===== src/rtl/uart_rx_frame_timer.sv =====
// Oversampling bit/frame timer for the UART receiver with mid-bit sampling.
// Define UART_RX_MAJORITY_EN for a 3-sample majority vote; the default is a single mid-bit sample.
module uart_rx_frame_timer #(
    parameter int PRESCALE_W = 6,
    parameter int BIT_CNT_W  = 4
) (
    input  logic                  CLK,
    input  logic                  RST,
    input  logic                  enable,
    input  logic [PRESCALE_W-1:0] Prescale,
    input  logic [BIT_CNT_W-1:0]  frame_bits,
    input  logic                  RX_IN,
    output logic [PRESCALE_W-1:0] edge_cnt,
    output logic [BIT_CNT_W-1:0]  bit_cnt,
    output logic                  busy,
    output logic                  bit_done,
    output logic                  frame_done,
    output logic                  sampled_bit,
    output logic                  sample_valid
);

    localparam logic [PRESCALE_W-1:0] MIN_P = PRESCALE_W'(6);
    localparam logic [BIT_CNT_W-1:0]  MIN_F = BIT_CNT_W'(2);

    logic [PRESCALE_W-1:0] p_lat;
    logic [PRESCALE_W-1:0] p_eff;
    logic [PRESCALE_W-1:0] p_last;
    logic [PRESCALE_W-1:0] mid;
    logic [BIT_CNT_W-1:0]  f_lat;
    logic [BIT_CNT_W-1:0]  f_eff;
    logic [BIT_CNT_W-1:0]  f_last;
    logic                  last_edge;
    logic                  last_bit;
    logic                  sample_at;
    logic                  sample_val;

    // Until the parameters are latched the live (clamped) inputs set the timing.
    always_comb begin
        p_eff     = busy ? p_lat : ((Prescale < MIN_P) ? MIN_P : Prescale);
        f_eff     = busy ? f_lat : ((frame_bits < MIN_F) ? MIN_F : frame_bits);
        p_last    = p_eff - PRESCALE_W'(1);
        f_last    = f_eff - BIT_CNT_W'(1);
        mid       = p_eff >> 1;
        last_edge = (edge_cnt == p_last);
        last_bit  = (bit_cnt == f_last);
    end

    assign bit_done   = enable & last_edge;
    assign frame_done = bit_done & last_bit;

    always_ff @(posedge CLK or posedge RST) begin
        if (RST) begin
            edge_cnt <= '0;
            bit_cnt  <= '0;
            busy     <= 1'b0;
            p_lat    <= MIN_P;
            f_lat    <= MIN_F;
        end else if (!enable) begin
            edge_cnt <= '0;
            bit_cnt  <= '0;
            busy     <= 1'b0;
        end else begin
            if (!busy) begin
                p_lat <= p_eff;
                f_lat <= f_eff;
                busy  <= 1'b1;
            end
            if (last_edge) begin
                edge_cnt <= '0;
                bit_cnt  <= last_bit ? '0 : bit_cnt + BIT_CNT_W'(1);
            end else begin
                edge_cnt <= edge_cnt + PRESCALE_W'(1);
            end
        end
    end

`ifdef UART_RX_MAJORITY_EN
    logic vote_a;
    logic vote_b;

    // Early and centre captures; the third sample is taken live at mid+1.
    always_ff @(posedge CLK or posedge RST) begin
        if (RST) begin
            vote_a <= 1'b0;
            vote_b <= 1'b0;
        end else if (!enable) begin
            vote_a <= 1'b0;
            vote_b <= 1'b0;
        end else begin
            if (edge_cnt == mid - PRESCALE_W'(1)) vote_a <= RX_IN;
            if (edge_cnt == mid) vote_b <= RX_IN;
        end
    end

    assign sample_at  = (edge_cnt == mid + PRESCALE_W'(1));
    assign sample_val = (vote_a & vote_b) | (vote_a & RX_IN) | (vote_b & RX_IN);
`else
    assign sample_at  = (edge_cnt == mid);
    assign sample_val = RX_IN;
`endif

    // sampled_bit keeps its last value across an abort; only the strobe is cleared.
    always_ff @(posedge CLK or posedge RST) begin
        if (RST) begin
            sampled_bit  <= 1'b0;
            sample_valid <= 1'b0;
        end else if (!enable) begin
            sample_valid <= 1'b0;
        end else begin
            sample_valid <= sample_at;
            if (sample_at) sampled_bit <= sample_val;
        end
    end

endmodule


===== config.mk =====
export PLATFORM = asap7
export DESIGN_NAME = uart_rx_frame_timer
export DESIGN_NICKNAME = d
export VERILOG_FILES = /design/src/rtl/uart_rx_frame_timer.sv
export SDC_FILE = /design/constraint.sdc
export NUM_CORES = 1
export LEC_CHECK = 0
export BUFFER_PORTS_ARGS = -buffer_cell BUFx2_ASAP7_75t_R
export CAP_MARGIN = 20
export CORE_ASPECT_RATIO = 0.8
export CORE_MARGIN = 0.5
export CORE_UTILIZATION = 36
export CORNER = TC
export CTS_CLUSTER_SIZE = 20
export DETAILED_ROUTE_END_ITERATION = 10
export HOLD_SLACK_MARGIN = 6.0
export PLACE_DENSITY_LB_ADDON = 0.05
export SETUP_SLACK_MARGIN = 5.0
export SLEW_MARGIN = 40
export SYNTH_ARGS = -nofsm -noshare
export SYNTH_HDL_FRONTEND = slang
export SYNTH_SLANG_ARGS = --single-unit

===== constraint.sdc =====
# times in ps, capacitances in fF
create_clock -name CLK -period 570 [get_ports CLK]
set_input_delay 28.5 -clock CLK [delete_from_list [all_inputs] [get_ports CLK]]
set_output_delay 28.5 -clock CLK [all_outputs]
set_load 2 [all_outputs]

---- Word level (Yosys, flattened, before mapping) ----
Cells that the tools add are included.
word-level totals
  register bits ........................... 23
  bits in read-only memories .............. 0
  latch bits .............................. 0
  bits in writable memories ............... 0
  memories ................................ 0
cells by class
  add/sub/neg operators ................... 4
  bitwise logic cells ..................... 3
  div/mod/pow operators ................... 0
  reductions and logical operators ........ 2
  equality and inequality tests ........... 4
  mux-type cells .......................... 11
  shift-type cells ........................ 0
  multipliers ............................. 0
  $lt $le $gt $ge ......................... 2
operators with widths
  operator               number
  $mux W6                4
  $mux W4                5
  $add A6 B1 Y6 const B  1
  $eq A6 B5 Y1           1
  $eq A6 B6 Y1           1
  $lt A6 B3 Y1 const B   1
  $sub A6 B1 Y6 const B  1
  $add A4 B1 Y4 const B  1
  $eq A4 B4 Y1           1
  $lt A4 B2 Y1 const B   1
  $reduce_and A2 Y1      2
  $sub A4 B1 Y4 const B  1
  $and A1 B1 Y1          2
  $mux W1                2
  $ne A2 B1 Y1 const B   1
  $not A1 Y1             1

---- Logic depth before layout (Yosys ltp) ----
  depth after elaboration ................. 8
  gate-level depth with buffers ........... 10

---- Worst setup path after synthesis ----
OpenSTA, ideal clock, no wires.
  path type ............................... flip-flop to output port
  from .................................... register busy
  to ...................................... output frame_done
  stages on the path, launching flop included .. 10
  setup slack ............................. 226.5 ps
  arrival ................................. 315.0 ps
  buffers on the path ..................... 1
  cell sequence ........................... DFFASRHQNx1 > BUFx6f > INVx6 > OR3x1 > NAND2x1 > XNOR2x2 > XNOR2x2 > AND4x1 > AND2x2 > AND3x1
between the ends
  word-level cells in the longest chain between the ends .. 5
  elaborated cells between the ends (all ways) .. 8
RTL lines
  what                    line  source
  from (decl)             15    output logic busy,
  from (signal assigned)  55    busy <= 1'b0;
  from (signal assigned)  61    busy <= 1'b0;
  from (signal assigned)  66    busy <= 1'b1;
  $mux W6                 39    p_eff = busy ? p_lat : ((Prescale < MIN_P) ? MIN_P : Prescale);
  $sub A6 B1 Y6           41    p_last = p_eff - PRESCALE_W'(1);
  $eq A6 B6 Y1            44    last_edge = (edge_cnt == p_last);
  $and A1 B1 Y1           48    assign bit_done = enable & last_edge;
  via bit_done            16    output logic bit_done,
  $and A1 B1 Y1           49    assign frame_done = bit_done & last_bit;
  to (decl)               17    output logic frame_done,
The timed path passes the listed nets, and every way through them passes these cells.

---- Final worst setup path ----
  from .................................... register busy
  to ...................................... output frame_done
between the ends
  word-level cells in the longest chain between the ends .. 5
  elaborated cells between the ends (all ways) .. 8
RTL lines
  what               line
  $mux W6            39
  $sub A6 B1 Y6      41
  $eq A6 B6 Y1       44
  $and A1 B1 Y1      48
  $and A1 B1 Y1 (*)  49
Every way passes the cells marked *; elsewhere a longest branch is shown, timed or not.

==> results.ini <==
[status]
outcome=completed

[placement]
place_ws_ps=138
io_buffers=28
dp_hpwl_um=370
gp_congestion=0.524
place_area_um2=29.6

[flow_run]
cap_violations=0

[logic_synthesis]
synthAdderAreaFrac_pct=0
synth_comb_area_leader=simple AND/OR/NAND/NOR gates
yosysWarningCount=1
syn-cell-area_um2=25.7
synth_cell_types=35
syn_avg_cell_area_um2=0.131
synth_seq_cells=23
synth_simple_gate_area_share_pct=30.6
synthXorXnorAreaFrac_pct=8.75
seq_area_frac_synth_pct=34.0
synth_compound_area_share_pct=19.9
synth_cells=196

[sta]
maxSlewViolCount=0
postLayoutSetupSlackWorst_ps=76.6
fin_tns_setup_ps=0
fin_crit_sh_pct=86.6
rsz0062_at_grt=no
fin_skew_ps=3.91
tightest_slew_ps=167
hold_violations=0
fmax_mhz=2030
max-slew-margin-rel_pct=47.8
period_minus_slack_ps=493
setup_violations=0

[finish]
mostFrequentLayoutCell=BUFx2
drive_gt1_share_pct=35.4
num_antenna_cells=0
final_area_um2=30.6
fin_nets=269
syn2layout_area_growth_pct=19.1
fillers=368
layout_common_cells=BUFx2, DFFASRHQNx1, TIEHIx1

[setup_path]
r2r-end=bit_cnt[2]$_DFFE_PP0P_
end_kind=primary output
critPathLaunchType=register
crit_cells=9
crit_buf_inv=2
reg2reg_slack_ps=152
endpoint=frame_done
crit_top_cell=XNOR2x2
cp_slowest_cell=DFFASRHQNx1
crit_start=busy$_DFF_PP0_
required_ps=542
crit_chain=INVx6 > OR3x1 > NAND2x1 > XNOR2x2 > XNOR2x2 > AND4x1 > AND2x2 > AND3x1 > BUFx2
timing.rr.start=busy$_DFF_PP0_
arrival_ps=465
critPathTopFamily=simple AND/OR/NAND/NOR gates
reg2reg_depth=8
slowest_delay_ps=135
worstPathMaxFanout=17
critical_path_class=register to primary output

[floorplanning]
ios=29
dieWidth_um=10.4
core_area_um2=68.5
start_util_pct=37.5
die_h_um=8.55
rows=27
die_area_um2=89.3

[hold_path]
hold_path.class=input port to register

[global_routing]
track_usage_pct=6.94
grt_pass1_wl_um=809
grt_pass1_vias=1719
grt_max_degree=24
grt_overflow_total=0

[clock_network]
clock_sinks=23
h-tree-depth=1
clockBufferDepth=2
root_buffer=BUFx2
path_clk_slew_ps=41
cts_tree=built
cts_buffers=3
clk_latency_ps=49
ctsResizeCount=0

[route]
ant_nets=0
first_pass_iters=2
drc_errors=0
dr_wl_m3_um=206
first_iter_violations=26
routed_via_density=6.14
wl_m4_um=31
vias=1890
wl_m2_um=227
totalWireLength_um=471
wire_per_inst_um=1.53

[pwr]
power.leakage_uw=0.0215
power_uw=112
ir_worst_vdd_mv=0.977
p_per_area_nw_per_um2=3670

## worst register-to-register path, stage delays in order, from the launching register on
cell	delay, ps
DFFASRHQNx1	130
AND2x4	52
AO221x2	43
AO21x2	35
AO211x2	28
AND2x2	20
OR4x1	51
AND2x2	36
AO21x2	27
## where the power goes
part,total [µW],switching [µW],internal [µW]
logic,45.8,22.3,23.5
clock network,22.4,15.2,7.19
registers,44.0,4.39,39.7
## area by class of cell
cell class	count	area, µm²	share of cell area [%]
Clock buffer	4	0.292	0.953
Inverter	21	0.991	3.24
Timing Repair Buffer	38	2.78	9.10
Multi-Input combinational cell	145	15.2	49.8
Tap cell	54	1.57	5.15
Tie cell	23	1.01	3.29
Sequential cell	23	8.72	28.5
## sequential cells by signal, summed over array words and instances, names as in the netlist
signal        cells
bit_cnt           4
sample_valid      1
busy              1
p_lat             6
f_lat             4
sampled_bit       1
edge_cnt          6
## logic make-up after synthesis
| logic type | count (synthesis) |
|---|---|
| other | 1 |
| and+or+nand+nor | 85 |
| DFF | 23 |
| xor gates and xnor gates | 14 |
| AOI/OAI and AO/OA | 46 |
| buffers and inverters | 27 |
## repair_timing
action | in CTS | in global routing
hold buffers | 9 | 0
hold endpoints to repair | 29 | 0
setup buffers | 0 | 0
## through the flow
step	hold WS (ps)	utilization (%)	cells
after floorplan	18.1	-	218
after detailed placement	47.8	43.3	295
final	14.0	44.7	308
after global placement	48.3	43.3	295
after CTS	12.0	44.7	308
after global routing	11.1	44.7	308
## synthesized netlist by cell type, drive strengths merged
cell type	n	share of area, %
NOR3	2	1.2
AO221	1	0.62
INV	21	3.9
BUF	6	2.7
NAND3	1	0.62
NOR2	15	5.1
AOI21	4	1.8
OR3	15	5.1
AND4	6	2.4
AND3	15	5.1
TIEHI	1	0.17
OA31	1	0.85
OA21	9	3.6
OR2	2	0.68
NAND2	12	4.1
AND2	14	5.0
DFFASRHQN	23	34
AO32	1	0.45
XNOR2	12	7.5
OA211	1	0.45
OAI22	2	1.1
AO211	1	0.91
OA22	1	0.57
AO22	3	1.6
OR4	2	0.80
AND5	1	0.45
XOR2	2	1.2
OAI21	3	1.4
AO21	19	6.6
## routing by layer
metal  GRT usage, %  vias to the layer above  part of all wire (%)
M5             1.02                        0                   1.3
M4             2.43                       13                   6.6
M6                0                        0                     0
M7                0                        -                     0
M1                -                      763                     -
M2             18.5                     1037                    48
M3             12.1                       77                    44
## worst min-delay path by stage
stage | start | cells past startpoint | to | slack (ps)
floorplan | enable | 0 | busy$_DFF_PP0_ | 18
CTS | Prescale[3] | 3 | p_lat[3]$_DFFE_PP0P_ | 12
detailed placement | enable | 1 | busy$_DFF_PP0_ | 48
global placement | enable | 1 | busy$_DFF_PP0_ | 48
global route | frame_bits[3] | 3 | f_lat[3]$_DFFE_PP0P_ | 11
finish | frame_bits[3] | 3 | f_lat[3]$_DFFE_PP0P_ | 14
(Power assumes the default switching activity.)
